`src/rtl/regfile_ctrl_pkg.sv`:
```
// ============================================================================
//  Module      : regfile_ctrl_pkg
//  Description : Shared types and default sizes for the register-file write
//                scheduler (state ids, requester ids, widths).
//  Revision    : 1.0 - initial release
// ============================================================================
`default_nettype none

package regfile_ctrl_pkg;

  localparam int DEF_DATA_W   = 32;
  localparam int DEF_ADDR_W   = 6;
  localparam int DEF_NUM_REGS = 32;

  // Scheduler phase: zero-init walk, then writeback arbitration
  typedef enum logic [0:0] {
    INIT = 1'b0,
    ARB  = 1'b1
  } state_e;

  // Requester identity; values double as grant-vector bit positions
  typedef enum logic [0:0] {
    REQ_ALU = 1'b0,
    REQ_MEM = 1'b1
  } req_id_e;

endpackage : regfile_ctrl_pkg

`default_nettype wire

```
`src/rtl/regfile_write_sched_rr_arb2.sv`:
```
// ============================================================================
//  Module      : rr_arb2
//  Description : Two-way round-robin arbiter. A lone requester always wins;
//                on conflict the requester not granted last time wins. The
//                history only advances when a grant is actually consumed.
//  Revision    : 1.0 - initial release
// ============================================================================
`default_nettype none

module rr_arb2
  import regfile_ctrl_pkg::*;
(
  input  logic       clk,
  input  logic       rst_n,
  input  logic [1:0] req,
  input  logic       accept,
  output logic [1:0] grant
);

  req_id_e r_last_grant;

  // Grant selection: single requester wins, conflict goes to the other side
  always_comb begin
    grant = 2'b00;
    case (req)
      2'b01:   grant = 2'b01;
      2'b10:   grant = 2'b10;
      2'b11:   grant = (r_last_grant == REQ_MEM) ? 2'b01 : 2'b10;
      default: grant = 2'b00;
    endcase
  end

  // Remember the winner of each completed handshake; reset favours ALU next
  always_ff @(posedge clk or negedge rst_n) begin
    if (!rst_n) begin
      r_last_grant <= REQ_MEM;
    end else if (accept && (grant != 2'b00)) begin
      r_last_grant <= grant[1] ? REQ_MEM : REQ_ALU;
    end
  end

endmodule : rr_arb2

`default_nettype wire

```
`src/rtl/regfile_write_sched.sv`:
```
// ============================================================================
//  Module      : regfile_write_sched
//  Description : Owns the single write port of the register file. Clears
//                every register after reset or clear_req, then arbitrates
//                ALU and MEM writebacks onto the port one per cycle.
//  Revision    : 1.0 - initial release
// ============================================================================
`default_nettype none

module regfile_write_sched
  import regfile_ctrl_pkg::*;
#(
  parameter int DATA_W   = DEF_DATA_W,
  parameter int ADDR_W   = DEF_ADDR_W,
  parameter int NUM_REGS = DEF_NUM_REGS
) (
  input  logic              clk,
  input  logic              rst_n,
  input  logic              clear_req,
  input  logic              alu_valid,
  input  logic [ADDR_W-1:0] alu_reg,
  input  logic [DATA_W-1:0] alu_data,
  output logic              alu_ready,
  input  logic              mem_valid,
  input  logic [ADDR_W-1:0] mem_reg,
  input  logic [DATA_W-1:0] mem_data,
  output logic              mem_ready,
  output logic              reg_write,
  output logic [ADDR_W-1:0] write_reg,
  output logic [DATA_W-1:0] write_data,
  output logic              init_done,
  output logic              wr_err
);

  localparam int CNT_W = $clog2(NUM_REGS) + 1;

  localparam logic [0:0]       ST_INIT   = 1'(INIT);
  localparam logic [0:0]       ST_ARB    = 1'(ARB);
  localparam logic [CNT_W-1:0] CNT_LAST  = CNT_W'(NUM_REGS - 1);
  localparam logic [ADDR_W:0]  REG_LIMIT = (ADDR_W + 1)'(NUM_REGS);

  logic [0:0]        r_state;
  logic [CNT_W-1:0]  r_cnt;

  logic              w_arb_en;
  logic [1:0]        w_req;
  logic [1:0]        w_grant;
  logic              w_accept;
  logic [ADDR_W-1:0] w_sel_reg;
  logic [DATA_W-1:0] w_sel_data;
  logic              w_idx_zero;
  logic              w_idx_oob;

  // A clear request suppresses arbitration in the cycle it is seen
  assign w_arb_en = (r_state == ST_ARB) && !clear_req;
  assign w_req    = {mem_valid, alu_valid} & {2{w_arb_en}};

  rr_arb2 u_arb (
    .clk    (clk),
    .rst_n  (rst_n),
    .req    (w_req),
    .accept (w_accept),
    .grant  (w_grant)
  );

  // Any grant is a completed handshake since grant only follows a valid
  assign w_accept  = |w_grant;
  assign alu_ready = w_grant[REQ_ALU];
  assign mem_ready = w_grant[REQ_MEM];

  assign w_sel_reg  = w_grant[REQ_MEM] ? mem_reg  : alu_reg;
  assign w_sel_data = w_grant[REQ_MEM] ? mem_data : alu_data;
  assign w_idx_zero = (w_sel_reg == '0);
  assign w_idx_oob  = ({1'b0, w_sel_reg} >= REG_LIMIT);

  assign init_done = (r_state == ST_ARB);

  // Phase control: walk the counter through every register, then arbitrate
  always_ff @(posedge clk or negedge rst_n) begin
    if (!rst_n) begin
      r_state <= ST_INIT;
      r_cnt   <= '0;
    end else begin
      case (r_state)
        ST_INIT: begin
          r_cnt <= r_cnt + 1'b1;
          if (r_cnt == CNT_LAST) begin
            r_state <= ST_ARB;
          end
        end
        ST_ARB: begin
          if (clear_req) begin
            r_state <= ST_INIT;
            r_cnt   <= '0;
          end
        end
        default: begin
          r_state <= ST_INIT;
          r_cnt   <= '0;
        end
      endcase
    end
  end

  // Registered write port: zero writes during the walk, accepted data in ARB;
  // $zero and out-of-range indices complete the handshake but never write
  always_ff @(posedge clk or negedge rst_n) begin
    if (!rst_n) begin
      reg_write  <= 1'b0;
      write_reg  <= '0;
      write_data <= '0;
      wr_err     <= 1'b0;
    end else if (r_state == ST_INIT) begin
      reg_write  <= 1'b1;
      write_reg  <= ADDR_W'(r_cnt);
      write_data <= '0;
      wr_err     <= 1'b0;
    end else begin
      reg_write <= w_accept && !w_idx_zero && !w_idx_oob;
      wr_err    <= w_accept && w_idx_oob;
      if (w_accept) begin
        write_reg  <= w_sel_reg;
        write_data <= w_sel_data;
      end
    end
  end

endmodule : regfile_write_sched

`default_nettype wire

```
`config.mk`:
```
export PLATFORM = asap7
export DESIGN_NAME = regfile_write_sched
export DESIGN_NICKNAME = d
export VERILOG_FILES = /design/src/rtl/regfile_ctrl_pkg.sv /design/src/rtl/regfile_write_sched_rr_arb2.sv /design/src/rtl/regfile_write_sched.sv
export SDC_FILE = /design/constraint.sdc
export NUM_CORES = 1
export LEC_CHECK = 0
export BUFFER_PORTS_ARGS = -buffer_cell BUFx4_ASAP7_75t_R
export CAP_MARGIN = 10
export CORE_MARGIN = 2
export CORE_UTILIZATION = 55
export CORNER = TC
export CTS_CLUSTER_DIAMETER = 10
export DETAILED_ROUTE_END_ITERATION = 6
export PLACE_DENSITY = 0.89
export SYNTH_ARGS = -nofsm -noshare
export SYNTH_HDL_FRONTEND = slang
export SYNTH_SLANG_ARGS = --single-unit
```
`constraint.sdc`:
```
# times in ps, capacitances in fF
create_clock -name clk -period 650 [get_ports clk]
set_clock_uncertainty 15 [all_clocks]
set_input_delay 195 -clock clk [delete_from_list [all_inputs] [get_ports clk]]
set_output_delay 195 -clock clk [all_outputs]
set_load 0.5 [all_outputs]
```
==> results of run 1 <==
==> cells by family (layout without fill, tap and decap cells) <==
group,Yosys count,count (layout)
flops,48,48
compound gates,99,99
other cells,1,48
simple gates,91,91
buf+inv,106,218
==> worst max-delay path, delay by kind of cell (launching register included) <==
kind | cells | cell delay [ps]
flops | 1 | 134
simple gates | 1 | 60
compound gates | 1 | 58
buf+inv | 1 | 27
==> stage by stage <==
| stage | cells | worst slack (ps) | power, mW |
|---|---|---|---|
| 6_report | 566 | 103 | 0.231 |
| 5_1_grt | 566 | 90.6 | 0.239 |
| 4_1_cts | 566 | 106 | 0.232 |
| 3_5_place_dp | 559 | 118 | 0.192 |
| 3_3_place_gp | 559 | 119 | 0.190 |
| 2_1_floorplan | 392 | 157 | 0.156 |
==> layout make-up <==
type,count,area [um2],share of cell area (%)
Clock buffer,7,0.642,1.13
Inverter,84,3.69,6.50
Multi-Input combinational cell,190,17.4,30.6
Sequential cell,48,18.2,32.1
Tap cell,62,1.81,3.19
Tie cell,48,2.10,3.70
Timing Repair Buffer,127,13.0,22.8
==> metal layers <==
metal	track usage (%)	share of wire, %
M4	4.12	13
M2	15.5	35
M6	0	0
M5	3.57	7.5
M7	0	0
M3	13.7	44
==> cell usage in the layout, fill, tap and decap left out, drive strengths merged <==
master	n
AND2	39
AND3	2
AND5	1
AO21	83
AO22	1
AO221	3
BUF	134
DFFASRHQN	48
INV	84
NAND2	1
NOR2	1
NOR3	1
OA21	5
OA211	2
OAI21	5
OR2	3
OR3	41
OR4	1
OR5	1
TIEHI	48
==> how the worst min path moves through the flow <==
stage,startpoint,cells past startpoint,endpoint,slack [ps]
floorplan,u_arb.r_last_grant,2,u_arb.r_last_grant,55
global placement,u_arb.r_last_grant,2,u_arb.r_last_grant,59
detailed placement,u_arb.r_last_grant,2,u_arb.r_last_grant,61
CTS,r_cnt[5],2,write_reg[5],57
global route,r_cnt[5],2,write_reg[5],58
finish,r_cnt[5],2,write_reg[5],56
==> power by group <==
group	leakage [nW]	internal [mW]	switching, mW	total [mW]
registers	7.25	0.0822	0.0130	0.0952
clock network	0.716	0.0158	0.0253	0.0411
logic	43.4	0.0557	0.0390	0.0947
==> impl_metrics.csv, run 1 <==
group,metric,value,unit
place,placedInstanceArea,56.1,um2
grt,grt_overflow_total,0,
critical_path,r2r_slack,209,ps
clock_network,holdBufCountCts,0,
finish,nNetsFinal,585,
synth,yosys_warnings,1,
critical_path,critPathMaxFanout,23,
synth,synth-compound-area-share,22.3,%
clock_network,cts_htree_levels,2,
floorplan,die_x,12.6,um
sta,clock.fmax,1830,MHz
finish,diodes,0,
clock_network,postCtsResizedCells,0,
pwr,powerDensity,4070,nW/um2
sta,grt_setup_unrepaired,"false",
floorplan,boundaryPins,124,
place,detailed_place_hpwl,800,um
place,gp_congestion,0.546,
critical_path,timing.rr.end,"write_reg[4]",
clock_network,numClockSinks,48,
sta,period_needed,547,ps
grt,grt_pass1_wl,1.58,mm
synth,yosys-top-cells-area,"DFFASRHQNx1, AO21x1, INVx1",
drt,wl_per_cell,1.80,um
synth,synthSimpleGateAreaFrac,19.9,%
floorplan,die_h,12.6,um
critical_path,max_stage_delay,134,ps
drt,m3_length,444,um
synth,yosys.area_share.adder,0,%
drt,drtIter0Drc,125,
floorplan,die_area,160,um2
pwr,ir_drop,1560,uV
synth,ys_seq_area_share,44.3,%
drt,ant_nets,0,
critical_path,critPathLaunchType,"flop",
sta,setup_viol,0,
clock_network,numCtsBuffers,5,
critical_path,crit_start,"init_done",
sta,fin_setup_tns,0,ps
critical_path,slowest_stage,"DFFASRHQNx1",
synth,synth_top_area_cell,"DFFASRHQNx1",
floorplan,num_rows,31,
clock_network,clockRootBuffer,"BUFx2",
drt,drc_errors,0,
synth,synth_ff_type,"DFFASRHQNx1",
sta,relSlewSlack,47.2,%
sta,timing.final.max_slew_violations,0,
synth,synth_xor_area_share,0,%
clock_network,clk_latency,56,ps
finish,largest_register_ffs,32,
critical_path,crit_end,"alu_ready",
min_path,hold_class,"reg2reg",
drt,vias,3438,
run,max_cap_violations,0,
finish,fin_area,56.7,um2
synth,synthCells,345,
finish,area_growth,38.0,%
finish,utilization,79.0,%
pwr,p_leak,51.3,nW
synth,synth_most_common_cell,"INVx1",
grt,grt_max_degree,49,
synth,synth_top_area_share,44.3,%
drt,drt_pre_antenna_iters,4,
sta,period_share,84.2,%
synth,ys_top_cells_by_count,"INVx1, AO21x1, DFFASRHQNx1, OR3x1, AND2x2",
drt,routed_wirelength,1.02,mm
synth,synth.distinct_cells,24,
sta,worst_pin_slew,169,ps
synth,synth_area,41.1,um2
floorplan,start_util,57.2,%
drt,m4_length,136,um
place,place.port_buffers,123,
synth,synth-seq-cells,48,
clock_network,cts_tree,"done",
status,status,"complete, no violations",
clock_network,clockBufferDepth,2,
sta,whs,55.8,ps
drt,wl_m2,358,um
clock_network,cts_setup_buffers,0,
clock_network,clkTransAtPathRegs,39,ps
drt,post_drt_via_cell_ratio,6.07,
synth,synth_comb_area_leader,"compound AO/OA/AOI/OAI gates",
floorplan,core_area,71.9,um2
critical_path,arrival,337,ps
synth,avgSynthCellArea,0.119,um2
finish,drive_above_1_share,37.1,%
grt,grtUsageTotal,7.47,%
critical_path,path_cells,"NOR2x2 > OA211x2 > BUFx4",
finish,nFillCells,397,
sta,hold_viol_final,0,
synth,ys_async_sr_fraction,100,%
critical_path,critical_path_class,"reg2out",
critical_path,reg2reg_depth,6,
critical_path,r2r-start,"init_done",
grt,first_global_vias,3147,
critical_path,endpoint_kind,"output port",
critical_path,cp_data_required_time,440,ps
No activity file was read; power rests on OpenSTA's default activity.
==> run 2, diff against run 1 <==
- CORE_UTILIZATION: 55 -> 46
- PLACE_DENSITY: 0.89 -> 0.8
- clock period: 650 -> 455 ps (I/O delays scaled with it)
==> run 2 against run 1 <==
Net effect: sequential power rose by 39%; die area grew 13%; power rose by 43%; cell count grew 1.4%; clock power increased by 46%; sequential share of layout area fell by 0.20 points; non-clock buffer count rose by 1; flip-flop and latch count is the same; global-route usage decreased by 0.70 points; routed wire length rose by 2.0%; critical path depth is 3 higher; via count down 2.1%; largest cell class unchanged; largest power group is now combinational cells.
==> impl_metrics.csv, run 2 (same netlist as run 1, synthesis figures left out) <==
group,metric,value,unit
status,status,"complete, no violations",
pwr,power.switching,0.110,mW
critical_path,critPathMaxFanout,11,
grt,grtUsageTotal,6.77,%
sta,hold_viol_final,0,
finish,layout_common_cells,"BUFx4, INVx1, AO21x1, DFFASRHQNx1, TIEHIx1",
finish,nFillCells,500,
drt,drc_errors,0,
sta,whs,53.9,ps
place,placedInstanceArea,56.4,um2
clock_network,clockBufferDepth,2,
finish,drive_above_1_share,37.4,%
critical_path,cp_data_required_time,304,ps
pwr,ir_drop,2220,uV
place,gp_congestion,0.544,
sta,setup_viol,0,
clock_network,cts_htree_levels,2,
drt,routed_wirelength,1.04,mm
finish,diodes,0,
pwr,power,0.330,mW
pwr,p_leak,51.7,nW
critical_path,critPathLaunchType,"input port",
floorplan,num_rows,34,
pwr,comb_power_share,41.8,%
finish,multiInputGateArea,17.4,um2
sta,fin_setup_tns,0,ps
run,max_cap_violations,0,
grt,grt_max_degree,50,
place,detailed_place_hpwl,812,um
sta,relSlewSlack,53.1,%
critical_path,endpoint_kind,"output port",
drt,drt_pre_antenna_iters,3,
place,place.port_buffers,123,
finish,fin_area,57.1,um2
grt,grt_pass1_wl,1.60,mm
clock_network,cts_setup_buffers,0,
sta,clock.fmax,2420,MHz
finish,largest_register_ffs,32,
place,preCtsSetupSlack,42.7,ps
floorplan,boundaryPins,124,
floorplan,start_util,47.7,%
floorplan,core_area,86.3,um2
critical_path,max_stage_delay,29,ps
finish,layout_commonest_cell,"BUFx4",
pwr,power.internal,0.220,mW
pwr,p_seq_share,40.1,%
finish,nNetsFinal,586,
sta,setup_ws,42.5,ps
sta,period_share,90.7,%
pwr,switching_share,33.4,%
critical_path,reg2reg_depth,8,
grt,grt_overflow_total,0,
drt,ant_nets,0,
sta,timing.final.max_slew_violations,0,
floorplan,die_area,181,um2
clock_network,clkTransAtPathRegs,41,ps
sta,worst_pin_slew,150,ps
critical_path,path_cells,"BUFx4 > NOR2x2 > NAND2x1 > AO21x2 > INVx2 > BUFx4",
clock_network,holdBufCountCts,0,
sta,grt_setup_unrepaired,"false",
critical_path,critical_path_class,"in2out",
clock_network,postCtsResizedCells,0,
floorplan,die_x,13.5,um
drt,wl_per_cell,1.80,um
clock_network,cts_tree,"done",
critical_path,arrival,261,ps
grt,first_global_vias,3118,
finish,area_growth,38.9,%
drt,post_drt_via_cell_ratio,5.86,
clock_network,clk_latency,56,ps
finish,seq_area,18.2,um2
sta,period_needed,413,ps
drt,vias,3365,
pwr,powerDensity,5780,nW/um2
clock_network,numClockSinks,48,
pwr,clock_power_share,18.1,%
min_path,whs_path_depth,2,
floorplan,die_h,13.5,um
clock_network,numCtsBuffers,5,
min_path,hold_class,"reg2reg",
clock_network,clockRootBuffer,"BUFx2",
drt,drtIter0Drc,106,
critical_path,crit_top_cell,"BUFx4",
critical_path,slowest_stage,"AO21x2",
-- run 2: changes by cell type in the layout (fill, tap and decap cells not counted) --
cell | before | now
BUFx10 | 1 | 0
BUFx2 | 6 | 7
BUFx6f | 1 | 2
BUFx8 | 0 | 1
-- run 2: power groups by stage --
stage                     logic, mW  clock network [mW]  registers [mW]
after floorplan              0.0894                   0           0.134
after global placement        0.138                   0           0.135
after detailed placement      0.139                   0           0.136
after CTS                     0.140              0.0615           0.132
after global routing          0.146              0.0639           0.134
final                         0.138              0.0599           0.132
-- run 2: metal layers --
layer	GRT usage, %	routed length (um)	part of all wire [%]
M3	12.3	452	44
M7	0	0	0
M2	14.9	383	37
M4	3.36	125	12
M5	2.81	75	7.2
M6	0	0	0
-- run 2: per-stage QoR --
stage | utilization, % | cells
2_1_floorplan | - | 392
3_3_place_gp | 65.4 | 566
3_5_place_dp | 65.4 | 566
4_1_cts | 66.2 | 574
5_1_grt | 66.2 | 574
6_report | 66.2 | 574
-- run 2: worst paths after layout --
check	start	endpoint	slack, ps
setup / recovery	clear_req	mem_ready	42
hold / removal	r_cnt[5]	write_reg[5]	54
setup reg to reg	init_done	write_data[2]	119
hold reg to reg	r_cnt[5]	write_reg[5]	54
max in group asynchronous	rst_n	u_arb.r_last_grant	267
min in group asynchronous	rst_n	write_data[0]	72
-- run 2: layout make-up --
cell class / count / area share, %
timing repair buffer: 128 / 23.0
multi-input combinational: 190 / 30.4
inverter: 84 / 6.46
tie: 48 / 3.68
clock buffer: 8 / 1.20
tap: 68 / 3.47
sequential: 48 / 31.9
-- run 2: worst max-delay path: cells and delay by family --
| family | cells | cell delay (ps) |
|---|---|---|
| AOI/OAI and AO/OA | 1 | 29 |
| buffers and inverters | 3 | 56 |
| and+or+nand+nor | 2 | 38 |
==> run 3, diff against run 2 <==
- PLACE_DENSITY: 0.8 -> 0.79
==> run 3 against run 2 <==
Net effect: critical path depth unchanged; global-route usage up 0.22 points; clock power increased by 4.2%; maximum frequency increased by 0.43%; routed wire length rose by 1.4%; critical endpoint unchanged; largest power group unchanged; highest routed layer unchanged.
==> impl_metrics.csv, run 3 (same netlist as run 1, synthesis figures left out) <==
group,metric,value,unit
clock_network,clkTransAtPathRegs,42,ps
critical_path,critPathMaxFanout,11,
finish,nNetsFinal,586,
sta,period_share,90.3,%
clock_network,numClockSinks,48,
floorplan,boundaryPins,124,
finish,layout_commonest_cell,"BUFx4",
finish,drive_above_1_share,37.4,%
critical_path,timing.rr.end,"write_data[4]",
critical_path,r2r_slack,121,ps
critical_path,cp_data_required_time,304,ps
sta,period_needed,411,ps
critical_path,critPathLaunchType,"input port",
floorplan,die_x,13.5,um
floorplan,core_area,86.3,um2
grt,grtUsageTotal,7.00,%
finish,area_growth,38.7,%
finish,utilization,66.1,%
floorplan,die_area,181,um2
sta,setup_viol,0,
sta,relSlewSlack,60.2,%
drt,m4_length,122,um
drt,vias,3475,
min_path,worstHoldStart,"u_arb.r_last_grant",
critical_path,endpoint_kind,"output port",
finish,diodes,0,
sta,timing.final.max_slew_violations,0,
clock_network,clockBufferDepth,2,
drt,wl_m2,406,um
critical_path,reg2reg_depth,8,
clock_network,cts_htree_levels,2,
pwr,p_leak,51.4,nW
critical_path,critical_path_class,"in2out",
pwr,ir_drop,2170,uV
min_path,hold_class,"reg2reg",
min_path,min_to,"u_arb.r_last_grant",
run,max_cap_violations,0,
sta,grt_setup_unrepaired,"false",
finish,nFillCells,505,
drt,wl_per_cell,1.83,um
drt,ant_nets,0,
finish,largest_register_ffs,32,
grt,grt_pass1_wl,1.66,mm
place,gp_congestion,0.548,
status,status,"complete, no violations",
drt,m3_length,452,um
sta,hold_viol_final,0,
floorplan,die_h,13.5,um
drt,routed_wirelength,1.05,mm
clock_network,clk_latency,56,ps
min_path,whs_path_depth,2,
sta,fin_setup_tns,0,ps
finish,layout_common_cells,"BUFx4, INVx1, AO21x1, DFFASRHQNx1, TIEHIx1",
clock_network,holdBufCountCts,0,
sta,clock.fmax,2430,MHz
place,detailed_place_hpwl,814,um
place,place.port_buffers,123,
critical_path,r2r-start,"init_done",
grt,first_global_vias,3280,
floorplan,num_rows,34,
clock_network,cts_setup_buffers,0,
drt,drc_errors,0,
sta,worst_pin_slew,127,ps
clock_network,postCtsResizedCells,0,
drt,drtIter0Drc,168,
sta,whs,56.5,ps
grt,grt_overflow_total,0,
critical_path,arrival,259,ps
clock_network,cts_tree,"done",
drt,drt_pre_antenna_iters,2,
floorplan,start_util,47.7,%
grt,grt_max_degree,50,
clock_network,clockRootBuffer,"BUFx2",
clock_network,numCtsBuffers,5,
drt,highest-signal-layer,"M5",
pwr,powerDensity,5840,nW/um2
drt,post_drt_via_cell_ratio,6.05,
[run 3: cell types whose count changed in the layout (fill, tap and decap cells not counted), sizes merged]
cell  before  now
BUF      136  135
INV       84   85
[run 3: layout make-up]
class | instances | area, um2 | area share, %
Inverter | 84 | 3.69 | 6.47
Clock inverter | 1 | 0.0729 | 0.128
Sequential cell | 48 | 18.2 | 31.9
Timing Repair Buffer | 128 | 13.0 | 22.8
Tap cell | 68 | 1.98 | 3.48
Tie cell | 48 | 2.10 | 3.68
Clock buffer | 7 | 0.642 | 1.13
Multi-Input combinational cell | 190 | 17.4 | 30.4
[run 3: stage by stage]
stage                     cells  cell area [um2]  total power [mW]  setup slack [ps]
final                       574             57.0             0.333              44.3
after global routing        574             57.0             0.346              38.6
after CTS                   574             57.0             0.335              44.3
after detailed placement    566             56.3             0.275              44.8
after global placement      566             56.3             0.273              45.3
after floorplan             392             43.2             0.223              78.8
[run 3: critical path, stage by stage]
cell,delay [ps]
BUFx4,24
NOR2x2,25
NAND2x1,13
AO21x2,29
INVx2,9
BUFx4,22
[run 3: worst max path at each step]
stage	endpoint	depth (start not counted)	slack, ps	from
2_1_floorplan	mem_ready	5	79	clear_req
3_3_place_gp	mem_ready	6	45	clear_req
3_5_place_dp	mem_ready	6	45	clear_req
4_1_cts	mem_ready	6	44	clear_req
5_1_grt	mem_ready	6	39	clear_req
6_report	mem_ready	6	44	clear_req
[run 3: metal layers]
| layer | global-route usage, % | vias to the layer above |
|---|---|---|
| M1 | - | 1359 |
| M6 | 0 | 0 |
| M2 | 15.4 | 1822 |
| M4 | 3.69 | 70 |
| M3 | 12.9 | 224 |
| M7 | 0 | - |
| M5 | 2.52 | 0 |
[run 3: report_power, final]
group / total, mW / internal (mW) / leakage, nW / switching, mW
Combinational: 0.138 / 0.0793 / 43.4 / 0.0584
Sequential: 0.133 / 0.117 / 7.25 / 0.0152
Clock: 0.0624 / 0.0235 / 0.793 / 0.0389
